[src/rtl/lfsr_period_monitor_if.sv]
// Result channel of the LFSR period monitor: valid/ready handshake carrying
// the measured period and its status flags.
interface lfsr_period_monitor_if #(
  parameter int CW = 4
);
  logic          res_valid;
  logic          res_ready;
  logic [CW-1:0] period;
  logic          maximal;
  logic          lockup;
  logic          timeout;

  modport master (
    output res_valid, period, maximal, lockup, timeout,
    input  res_ready
  );

  modport slave (
    input  res_valid, period, maximal, lockup, timeout,
    output res_ready
  );
endinterface

[src/rtl/lfsr_period_monitor.sv]
// Measures the recurrence period of an upstream LFSR state: captures a reference
// on the first enabled sample, counts enabled samples until it recurs, then reports.
module lfsr_period_monitor #(
  parameter  int WIDTH   = 3,
  parameter  int TIMEOUT = 2**WIDTH,
  localparam int CW      = $clog2(TIMEOUT+1)
) (
  input  logic                  clk,
  input  logic                  reset,
  input  logic                  start,
  input  logic                  enable,
  input  logic [WIDTH-1:0]      lfsr_in,
  output logic                  busy,
  lfsr_period_monitor_if.master res
);

  localparam logic [1:0] S_IDLE    = 2'd0;
  localparam logic [1:0] S_CAPTURE = 2'd1;
  localparam logic [1:0] S_RUN     = 2'd2;
  localparam logic [1:0] S_DONE    = 2'd3;

  logic [1:0]       r_state;
  logic [WIDTH-1:0] r_ref;
  logic [CW-1:0]    r_cnt;
  logic [CW-1:0]    r_period;
  logic             r_busy;
  logic             r_res_valid;
  logic             r_maximal;
  logic             r_lockup;
  logic             r_timeout;

  logic w_match;
  logic w_zero;
  logic w_cnt_end;
  logic w_cnt_max;

  assign w_match   = (lfsr_in == r_ref);
  assign w_zero    = (lfsr_in == '0);
  assign w_cnt_end = (r_cnt == CW'(TIMEOUT));
  assign w_cnt_max = (r_cnt == CW'(2**WIDTH - 1));

  always_ff @(posedge clk or negedge reset) begin
    if (!reset) begin
      r_state     <= S_IDLE;
      r_ref       <= '0;
      r_cnt       <= '0;
      r_period    <= '0;
      r_busy      <= 1'b0;
      r_res_valid <= 1'b0;
      r_maximal   <= 1'b0;
      r_lockup    <= 1'b0;
      r_timeout   <= 1'b0;
    end else begin
      case (r_state)
        S_IDLE: begin
          if (start) begin
            r_state   <= S_CAPTURE;
            r_busy    <= 1'b1;
            r_period  <= '0;
            r_maximal <= 1'b0;
            r_lockup  <= 1'b0;
            r_timeout <= 1'b0;
          end
        end
        S_CAPTURE: begin
          // An all-zero reference can never advance, so report lock-up at once.
          if (enable) begin
            r_ref <= lfsr_in;
            if (w_zero) begin
              r_lockup    <= 1'b1;
              r_period    <= '0;
              r_busy      <= 1'b0;
              r_res_valid <= 1'b1;
              r_state     <= S_DONE;
            end else begin
              r_cnt   <= CW'(1);
              r_state <= S_RUN;
            end
          end
        end
        S_RUN: begin
          if (enable) begin
            if (w_match) begin
              r_period    <= r_cnt;
              r_maximal   <= w_cnt_max;
              r_busy      <= 1'b0;
              r_res_valid <= 1'b1;
              r_state     <= S_DONE;
            end else if (w_cnt_end) begin
              r_timeout   <= 1'b1;
              r_period    <= '0;
              r_busy      <= 1'b0;
              r_res_valid <= 1'b1;
              r_state     <= S_DONE;
            end else begin
              r_cnt <= r_cnt + CW'(1);
            end
          end
        end
        S_DONE: begin
          // Result fields stay frozen here; start is deliberately not looked at.
          if (res.res_ready) begin
            r_res_valid <= 1'b0;
            r_state     <= S_IDLE;
          end
        end
        default: r_state <= S_IDLE;
      endcase
    end
  end

  assign busy          = r_busy;
  assign res.res_valid = r_res_valid;
  assign res.period    = r_period;
  assign res.maximal   = r_maximal;
  assign res.lockup    = r_lockup;
  assign res.timeout   = r_timeout;

endmodule

[src/flat_wrapper.sv]
// flat-port wrapper written by rule: the top's interface ports become plain ports
module lfsr_period_monitor_flat 
#(
  parameter  int WIDTH   = 3,
  parameter  int TIMEOUT = 2**WIDTH,
  localparam int CW      = $clog2(TIMEOUT+1)
)
  (clk, reset, start, enable, lfsr_in, busy, res_res_valid, res_period, res_maximal, res_lockup, res_timeout, res_res_ready);
  lfsr_period_monitor_if #(.CW((4))) res_i ();
  input  logic clk;
  input  logic reset;
  input  logic start;
  input  logic enable;
  input  logic [WIDTH-1:0] lfsr_in;
  output logic busy;
  output wire logic [$bits(res_i.res_valid)-1:0] res_res_valid;
  output wire logic [$bits(res_i.period)-1:0] res_period;
  output wire logic [$bits(res_i.maximal)-1:0] res_maximal;
  output wire logic [$bits(res_i.lockup)-1:0] res_lockup;
  output wire logic [$bits(res_i.timeout)-1:0] res_timeout;
  input wire logic [$bits(res_i.res_ready)-1:0] res_res_ready;
  assign res_res_valid = res_i.res_valid;
  assign res_period = res_i.period;
  assign res_maximal = res_i.maximal;
  assign res_lockup = res_i.lockup;
  assign res_timeout = res_i.timeout;
  assign res_i.res_ready = res_res_ready;
  lfsr_period_monitor #(.WIDTH(WIDTH), .TIMEOUT(TIMEOUT)) u_core (.clk(clk), .reset(reset), .start(start), .enable(enable), .lfsr_in(lfsr_in), .busy(busy), .res(res_i));
endmodule
[config.mk]
export PLATFORM = ihp-sg13g2
export DESIGN_NAME = lfsr_period_monitor_flat
export DESIGN_NICKNAME = d
export VERILOG_FILES = /design/src/rtl/lfsr_period_monitor_if.sv /design/src/rtl/lfsr_period_monitor.sv /design/src/flat_wrapper.sv
export SDC_FILE = /design/constraint.sdc
export NUM_CORES = 1
export LEC_CHECK = 0
export ABC_AREA = 1
export BUFFER_PORTS_ARGS = -buffer_cell sg13g2_buf_4
export CAP_MARGIN = 20
export CORE_AREA = 20 20 83 86
export DETAILED_ROUTE_END_ITERATION = 12
export DIE_AREA = 0 0 103 106
export GPL_TIMING_DRIVEN = 0
export PLACE_DENSITY = 0.7
export SLEW_MARGIN = 5
export SYNTH_ARGS = -nofsm -noshare
export SYNTH_HDL_FRONTEND = slang
export SYNTH_SLANG_ARGS = --single-unit
[constraint.sdc]
create_clock -name clk -period 0.95 [get_ports clk]
set_input_delay 0.095 -clock clk [delete_from_list [all_inputs] [get_ports clk]]
set_output_delay 0.095 -clock clk [all_outputs]
set_load 0.01 [all_outputs]
==> impl_metrics.py, run 1 <==
metrics = {
    "status": {
        "status": "finished, violations left",
        "violations": "negative setup slack",
    },
    "floorplanning": {
        "num_rows": 16,
        "start_util_pct": 44.5,
        "ioPinCount": 17,
        "die_y_um": 106,
        "die-area_um2": 10900,
        "core-area_um2": 3770,
        "taps": 0,
        "die_x_um": 103,
    },
    "detailed_routing": {
        "drc": 0,
        "drt-total-wl_um": 3250,
        "drtIter0Drc": 63,
        "wire_per_inst_um": 20.7,
        "drtPass1Iterations": 4,
        "antenna_left": 0,
        "via_count": 861,
        "vias_per_cell": 5.48,
    },
    "yosys": {
        "synthMuxAreaShare_pct": 4.32,
        "synth-simple-area-share_pct": 27.0,
        "ys_types": 17,
        "postSynthCellCount": 108,
        "synth-xor-area-share_pct": 2.59,
        "yosys_warnings": 1,
        "synth_fp_nets": 116,
        "syn_avg_cell_area_um2": 15.5,
        "synthesis.area_um2": 1680,
        "ys_ff_latch": 18,
        "synth_comb_area_leader": "simple AND/OR/NAND/NOR gates",
        "ys_seq_area_share_pct": 52.5,
        "synth_compound_area_share_pct": 8.11,
    },
    "power_and_ir_drop": {
        "seqPwrFrac_pct": 49.2,
        "swShare_pct": 30.1,
        "leakagePower_nw": 113,
        "p_comb_share_pct": 41.9,
        "internal_power_w": 0.00218,
        "power_switching_w": 0.000940,
        "peakVddDrop_uv": 9260,
        "powerDensity_nw_per_um2": 1390,
        "clock_power_share_pct": 8.9,
    },
    "clock_tree": {
        "postCtsHoldBufs": 0,
        "clk_pin_slew_ps": 60,
        "cts_num_sinks": 18,
        "htree_levels": 2,
        "cts_root_buffer": "buf_2",
        "clock_path_buffers": 2,
        "clock_latency_ps": 190,
        "cts_tree": "built",
        "cts_made_buffers": 5,
    },
    "timing": {
        "drv_fanout": 0,
        "hold_viol_final": 0,
        "slew_viol_final": 0,
        "rsz0062_at_grt": "yes",
        "fin_tns_setup_ps": -772,
        "fin_skew_ps": 13.1,
        "setup_viol_count_final": 12,
        "layout_setup_ws_ps": -105,
        "finalCritPeriodShare_pct": 111,
        "relSlewSlack_pct": 90.5,
        "timing.final.crit_period_ps": 1050,
        "tightest_slew_ps": 238,
        "fmax_mhz": 948,
    },
    "worst_setup_path": {
        "cp_data_arrival_time_ps": 1120,
        "crit_family": "buffers and inverters",
        "crit_path_end": "u_core.res.period[3]",
        "worst_setup_path_end_kind": "flop",
        "critPathLaunchType": "flop",
        "r2r_slack_ps": -100,
        "crit_type": "flop to flop",
        "reg2regPathDepth": 9,
        "crit_path_max_fanout": 8,
        "crit_start": "u_core.r_state[1]",
        "crit_buf_inv": 4,
        "worst_r2r_endpoint": "u_core.res.period[3]",
        "r2r-start": "u_core.r_state[1]",
        "cpPeakStageDelay_ps": 220,
        "cp.required_ps": 1010,
        "cp_cell_sequence": "buf_1 > nor2_1 > nand2b_1 > inv_1 > nor3_2 > nand3_1 > buf_4 > buf_8 > o21ai_1",
        "path_depth": 9,
        "crit_slowest_cell": "dfrbpq_2",
    },
    "placement": {
        "io_buffers": 16,
        "place.gp.congestion": 0.479,
        "hpwl_um": 2270,
        "place_ws_ps": -290,
        "dp_cells": 127,
    },
    "layout": {
        "drive_above_1_share_pct": 33.8,
        "layout.nets": 165,
        "final_common_cell": "nand2_1",
        "fillers": 190,
        "n_antenna_cell": 0,
        "fin_cells": 157,
        "fin_util_pct": 59.3,
        "most-common-layout-cells": "nand2_1, buf_1, buf_4",
        "areaGrowthSynthToFinish_pct": 33.4,
    },
    "global_route": {
        "grt_max_degree": 9,
        "grt_pass1_wl_um": 5180,
        "grt_pass1_vias": 865,
        "antenna_found_initial": 0,
        "grt_overflow": 0,
        "grt_usage_pct": 4.46,
    },
    "run": {
        "cap_violations": 0,
    },
    "hold_path": {
        "hold_path.class": "primary input to asynchronous set/reset pin",
    },
}
[cells in the mapped netlist (all sizes together)]
cell type   n  area (um^2)
nand2      20          145
dfrbpq     18          882
buf         1         14.5
a21oi       6         54.4
nand3b      3         38.1
nor2       14          116
o21ai       9         81.6
nand2b      2         18.1
nor2b       1         9.07
inv        14         76.2
nand3       6         54.4
nor3        6         61.7
nand4       1         10.9
xnor2       3         43.5
mux2        4         72.6
[power groups by stage]
stage               clock [W]  combinational [W]  sequential (W)
global route         0.000314            0.00145         0.00155
floorplan                   0           0.000644         0.00152
global placement            0           0.000915         0.00152
detailed placement          0           0.000945         0.00153
CTS                  0.000287            0.00118         0.00152
finish               0.000278            0.00131         0.00154
[final cells by class]
cell class              instances  area (um^2)  share of cell area, %
flip-flops and latches         18          891                   39.8
multi-input cells              75          737                   32.9
repair buffers                 42          450                   20.1
inverters                      14         90.7                   4.05
clock buffers                   5         45.4                   2.03
plain buffers                   1         14.5                  0.648
clock inverters                 2         10.9                  0.486
[how the worst min path moves through the flow]
stage | start | endpoint | cells after the start
6_report | reset | u_core.res.period[2] | 1
5_1_grt | enable | u_core.r_state[1] | 3
4_1_cts | enable | u_core.r_state[1] | 3
3_5_place_dp | u_core.res.lockup | u_core.res.lockup | 2
3_3_place_gp | u_core.res.lockup | u_core.res.lockup | 2
2_1_floorplan | reset | u_core.busy | 0
[logic make-up after synthesis]
logic type	Yosys count
buffers and inverters	15
multiplexers	4
AO/OA/AOI/OAI	15
AND/OR/NAND/NOR	53
flip-flops	18
XOR/XNOR	3
[sequential cells by signal (all words and copies together) (netlist names)]
name                  cells
u_core.res.period         4
u_core.res.res_valid      1
u_core.res.lockup         1
u_core.busy               1
u_core.r_cnt              4
u_core.res.maximal        1
u_core.r_ref              3
u_core.res.timeout        1
u_core.r_state            2
[repair_timing]
action                                  CTS  global route
resized for setup                        16            11
gates cloned                              0             0
pin swaps                                12             5
setup buffers                            15             8
endpoints found under the setup margin   14            18
[through the flow]
stage | total power (W) | area (um^2) | hold slack [ps]
final | 0.00312 | 2240 | 98.9
after global routing | 0.00332 | 2240 | 79.5
after CTS | 0.00299 | 2160 | 89.1
after detailed placement | 0.00248 | 1930 | 279
after global placement | 0.00243 | 1910 | 277
after floorplan | 0.00216 | 1680 | 192
[routing by layer]
layer	track usage, %	vias up	wire length, um
Metal5	0	-	0
Metal3	6.95	15	1390
Metal1	-	464	-
Metal2	11.6	382	1780
Metal4	0	0	76
Note: power is estimated with default switching activity, not from simulation.
==> run 2, diff against run 1 <==
--- a/config.mk
+++ b/config.mk
@@ -17,3 +17,4 @@
 export SYNTH_ARGS = -nofsm -noshare
 export SYNTH_HDL_FRONTEND = slang
 export SYNTH_SLANG_ARGS = --single-unit
+export TNS_END_PERCENT = 5
==> constraint.sdc (replaced) <==
create_clock -name clk -period 0.9 [get_ports clk]
set_input_delay 0.09 -clock clk [delete_from_list [all_inputs] [get_ports clk]]
set_output_delay 0.09 -clock clk [all_outputs]
set_load 0.01 [all_outputs]
==> impl_metrics.py, run 2 (synthesis gave the netlist of run 1 again) <==
metrics = {
    "placement": {
        "hpwl_um": 2250,
        "place.gp.congestion": 0.481,
        "io_buffers": 16,
        "placed_cell_area_um2": 1950,
    },
    "clock_tree": {
        "cts_tree": "built",
        "clock_path_buffers": 2,
        "clk_pin_slew_ps": 60,
        "cts_made_buffers": 5,
        "htree_levels": 2,
        "cts_num_sinks": 18,
        "postCtsHoldBufs": 0,
        "clock_latency_ps": 190,
        "cts_root_buffer": "buf_2",
    },
    "run": {
        "cap_violations": 0,
    },
    "floorplanning": {
        "core-area_um2": 3770,
        "num_rows": 16,
        "start_util_pct": 44.5,
        "taps": 0,
        "ioPinCount": 17,
        "die-area_um2": 10900,
        "die_y_um": 106,
        "die_x_um": 103,
    },
    "timing": {
        "finalCritPeriodShare_pct": 117,
        "timing.final.crit_period_ps": 1060,
        "worst_hold_slack_ps": 85.3,
        "fin_skew_ps": 13.0,
        "fmax_mhz": 947,
        "relSlewSlack_pct": 89.8,
        "drv_fanout": 0,
        "slew_viol_final": 0,
        "rsz0062_at_grt": "yes",
        "layout_setup_ws_ps": -156,
        "hold_viol_final": 0,
        "tightest_slew_ps": 255,
        "setup_viol_count_final": 17,
        "fin_tns_setup_ps": -1350,
    },
    "status": {
        "status": "finished, violations left",
        "violations": "negative setup slack",
    },
    "hold_path": {
        "hold_path.class": "primary input to asynchronous set/reset pin",
    },
    "power_and_ir_drop": {
        "clock_power_share_pct": 9.6,
        "seqPwrFrac_pct": 49.4,
        "leakagePower_nw": 113,
        "p_comb_share_pct": 41.0,
        "powerDensity_nw_per_um2": 1500,
        "internal_power_w": 0.00232,
        "power_switching_w": 0.000980,
        "peakVddDrop_uv": 9350,
        "swShare_pct": 29.7,
    },
    "layout": {
        "fin_area_um2": 2200,
        "fillers": 205,
        "areaGrowthSynthToFinish_pct": 30.9,
        "n_antenna_cell": 0,
        "drive_above_1_share_pct": 34.9,
        "most-common-layout-cells": "buf_4, nand2_1, inv_1, dfrbpq_1, buf_1",
        "fin_util_pct": 58.2,
        "layout.nets": 153,
        "final_common_cell": "buf_4",
    },
    "detailed_routing": {
        "via_count": 813,
        "wl_metal3_um": 1330,
        "drt-total-wl_um": 3120,
        "vias_per_cell": 5.57,
        "drc": 0,
        "drtIter0Drc": 49,
        "metal4_length_um": 76,
        "drtPass1Iterations": 4,
        "antenna_left": 0,
        "drt-metal2-wl_um": 1720,
        "wire_per_inst_um": 21.4,
    },
    "worst_setup_path": {
        "cpPeakStageDelay_ps": 230,
        "crit_path_max_fanout": 8,
        "crit_type": "flop to flop",
        "crit_buf_inv": 2,
        "cp_data_arrival_time_ps": 1130,
        "cp_cell_sequence": "inv_2 > nor2_2 > buf_8 > a21oi_2 > nor3_2 > nand3_1 > o21ai_1",
        "worst_r2r_endpoint": "u_core.r_cnt[2]",
        "crit_slowest_cell": "dfrbpq_2",
        "reg2regPathDepth": 7,
        "crit_start": "u_core.r_state[1]",
        "critPathLaunchType": "flop",
        "r2r_slack_ps": -160,
        "cp.required_ps": 970,
        "crit_family": "simple AND/OR/NAND/NOR gates",
        "worst_setup_path_end_kind": "flop",
        "r2r-start": "u_core.r_state[1]",
    },
    "global_route": {
        "grt_pass1_vias": 817,
        "grt_usage_pct": 4.17,
        "grt_pass1_wl_um": 4760,
        "grt_overflow": 0,
        "grt_max_degree": 9,
        "antenna_found_initial": 0,
    },
}
-- run 2: cell types whose count changed in the layout (fill, tap and decap cells not counted), sizes merged --
cell	before	now
buf	48	37
-- run 2: worst max-delay path by stage --
stage          cells after the start                    to  slack [ps]
6_report                           7       u_core.r_cnt[2]        -160
2_1_floorplan                      8       u_core.r_cnt[2]          -9
3_3_place_gp                       6  u_core.res.period[1]        -170
5_1_grt                            7       u_core.r_cnt[2]        -210
4_1_cts                            8       u_core.r_cnt[2]        -120
3_5_place_dp                       7  u_core.res.period[0]        -330
-- run 2: cell type report --
class                   instances  area, um^2  area share [%]
repair buffers                 30         392            17.8
clock buffers                   6        52.6            2.39
multi-input cells              75         748            34.0
inverters                      14        87.1            3.96
clock inverters                 2        10.9           0.495
plain buffers                   1        14.5           0.661
flip-flops and latches         18         893            40.6
-- run 2: metal layers --
metal / vias to the layer above / track usage, % / share of wire (%)
Metal2: 363 / 10.8 / 55
Metal1: 440 / - / -
Metal3: 10 / 6.52 / 43
Metal5: - / 0 / 0
Metal4: 0 / 0 / 2.4
-- run 2: what timing repair did --
item | in CTS | in global routing
pin swaps | 8 | 8
endpoints found under the setup margin | 15 | 18
setup buffers | 6 | 5
gates resized for setup | 15 | 7
-- run 2: stage by stage --
stage               worst slack, ps  power [W]  std cells
global route                   -208    0.00349        146
floorplan                     -9.27    0.00231        108
CTS                            -119    0.00315        141
global placement               -169    0.00260        124
detailed placement             -326    0.00265        127
finish                         -156    0.00330        146
-- run 2: power by group through the flow --
stage	Clock, W	Sequential, W	Combinational [W]
after floorplan	0	0.00161	0.000700
after global placement	0	0.00161	0.000986
after detailed placement	0	0.00163	0.00102
after CTS	0.000328	0.00162	0.00120
after global routing	0.000359	0.00165	0.00148
final	0.000318	0.00163	0.00135
==> run 3, diff against run 2 <==
--- a/config.mk
+++ b/config.mk
@@ -9,6 +9,7 @@
 export BUFFER_PORTS_ARGS = -buffer_cell sg13g2_buf_4
 export CAP_MARGIN = 20
 export CORE_AREA = 20 20 83 86
+export CTS_BUF_LIST = sg13g2_buf_4 sg13g2_buf_8 sg13g2_buf_16
 export DETAILED_ROUTE_END_ITERATION = 12
 export DIE_AREA = 0 0 103 106
 export GPL_TIMING_DRIVEN = 0
==> impl_metrics.py, run 3 (synthesis gave the netlist of run 1 again) <==
metrics = {
    "detailed_routing": {
        "drtPass1Iterations": 4,
        "antenna_left": 0,
        "vias_per_cell": 5.62,
        "drtIter0Drc": 27,
        "drt-total-wl_um": 3100,
        "drc": 0,
        "wire_per_inst_um": 21.2,
        "via_count": 820,
    },
    "clock_tree": {
        "cts_num_sinks": 18,
        "cts_made_buffers": 5,
        "clk_pin_slew_ps": 40,
        "clock_path_buffers": 2,
        "htree_levels": 2,
        "cts_tree": "built",
        "postCtsHoldBufs": 0,
        "cts_root_buffer": "buf_4",
        "clock_latency_ps": 190,
    },
    "power_and_ir_drop": {
        "p_total_w": 0.00340,
        "powerDensity_nw_per_um2": 1530,
        "peakVddDrop_uv": 9620,
        "swShare_pct": 29.0,
        "power_switching_w": 0.000985,
        "internal_power_w": 0.00241,
        "clock_power_share_pct": 12.1,
        "p_comb_share_pct": 39.8,
        "leakagePower_nw": 112,
        "seqPwrFrac_pct": 48.0,
    },
    "floorplanning": {
        "core-area_um2": 3770,
        "die_y_um": 106,
        "taps": 0,
        "die_x_um": 103,
        "ioPinCount": 17,
        "start_util_pct": 44.5,
        "num_rows": 16,
        "die-area_um2": 10900,
    },
    "placement": {
        "place.gp.congestion": 0.481,
        "hpwl_um": 2250,
        "io_buffers": 16,
        "dp_cells": 127,
        "placed_cell_area_um2": 1950,
    },
    "status": {
        "violations": "negative setup slack",
        "status": "finished, violations left",
    },
    "timing": {
        "drv_fanout": 0,
        "finalCritPeriodShare_pct": 116,
        "fin_tns_setup_ps": -1010,
        "layout_setup_ws_ps": -147,
        "fmax_mhz": 955,
        "rsz0062_at_grt": "yes",
        "hold_viol_final": 0,
        "fin_skew_ps": 7.80,
        "setup_viol_count_final": 14,
        "tightest_slew_ps": 243,
        "timing.final.crit_period_ps": 1050,
        "relSlewSlack_pct": 90.3,
        "slew_viol_final": 0,
    },
    "worst_setup_path": {
        "crit_buf_inv": 2,
        "cp_data_arrival_time_ps": 1110,
        "crit_type": "flop to flop",
        "cp.required_ps": 970,
        "crit_path_max_fanout": 8,
        "crit_slowest_cell": "nor3_2",
        "crit_family": "simple AND/OR/NAND/NOR gates",
        "cpPeakStageDelay_ps": 220,
        "critPathLaunchType": "flop",
        "cp_cell_sequence": "inv_2 > nor2_2 > buf_8 > a21oi_2 > nor3_2 > nand3_1 > o21ai_1",
        "worst_setup_path_end_kind": "flop",
    },
    "global_route": {
        "grt_max_degree": 9,
        "grt_overflow": 0,
        "grt_pass1_wl_um": 4770,
        "antenna_found_initial": 0,
        "grt_pass1_vias": 815,
        "grt_usage_pct": 4.23,
    },
    "layout": {
        "final_common_cell": "buf_4",
        "areaGrowthSynthToFinish_pct": 32.4,
        "fillers": 203,
        "fin_area_um2": 2220,
        "seq_area_um2": 891,
        "fin_cells": 146,
        "multi_input_area_um2": 748,
        "most-common-layout-cells": "buf_4, nand2_1, dfrbpq_1",
        "layout.nets": 153,
        "drive_above_1_share_pct": 34.9,
        "n_antenna_cell": 0,
        "fin_util_pct": 58.9,
    },
    "hold_path": {
        "hold_path.class": "primary input to asynchronous set/reset pin",
    },
    "run": {
        "cap_violations": 0,
    },
}
-- run 3: cell count changes in the layout (fill, tap and decap cells not counted) --
| cell | previous run | this run |
|---|---|---|
| buf_2 | 7 | 2 |
| buf_4 | 17 | 22 |
| buf_1 | 11 | 10 |
| dfrbpq_1 | 12 | 13 |
| dfrbpq_2 | 6 | 5 |
| inv_2 | 3 | 4 |
-- run 3: per-stage QoR --
step	worst slack [ps]	hold WS, ps
final	-147	86.8
after detailed placement	-326	285
after global placement	-169	280
after floorplan	-9.27	187
after CTS	-113	88.7
after global routing	-203	77.6
-- run 3: repair_timing --
| action | 4_1_cts | 5_1_grt |
|---|---|---|
| setup endpoints to repair | 14 | 18 |
| pin swaps | 11 | 7 |
| cloned | 0 | 0 |
| gates resized for setup | 16 | 6 |
| setup buffers | 6 | 5 |
-- run 3: path summary, 6_finish.rpt --
path	end	cells after the start	startpoint	slack, ps
max	u_core.r_cnt[2]	7	u_core.r_state[1]	-150
min	u_core.res.timeout	1	reset	90
max reg2reg	u_core.r_cnt[2]	7	u_core.r_state[1]	-150
min reg2reg	u_core.res.period[2]	2	u_core.res.period[2]	300
max in group asynchronous	u_core.res.period[0]	3	reset	220
min in group clk	u_core.r_state[1]	3	enable	100
-- run 3: cell type report --
cell class	count	area share (%)
clock buffers	5	3.27
repair buffers	30	17.6
inverters	14	4.00
plain buffers	1	0.653
flip-flops and latches	18	40.1
clock inverters	3	0.735
multi-input cells	75	33.6
-- run 3: metal layers --
metal	wire, um	track usage (%)	share of wire [%]	vias up
Metal2	1690	10.7	55	369
Metal1	-	-	-	443
Metal5	0	0	0	-
Metal4	63	0	2.0	0
Metal3	1340	6.78	43	8
-- run 3: power groups by stage --
stage / sequential, W / clock, W / combinational [W]
4_1_cts: 0.00162 / 0.000423 / 0.00121
6_report: 0.00163 / 0.000412 / 0.00135
2_1_floorplan: 0.00161 / 0 / 0.000700
3_5_place_dp: 0.00163 / 0 / 0.00102
3_3_place_gp: 0.00161 / 0 / 0.000986
5_1_grt: 0.00165 / 0.000460 / 0.00148
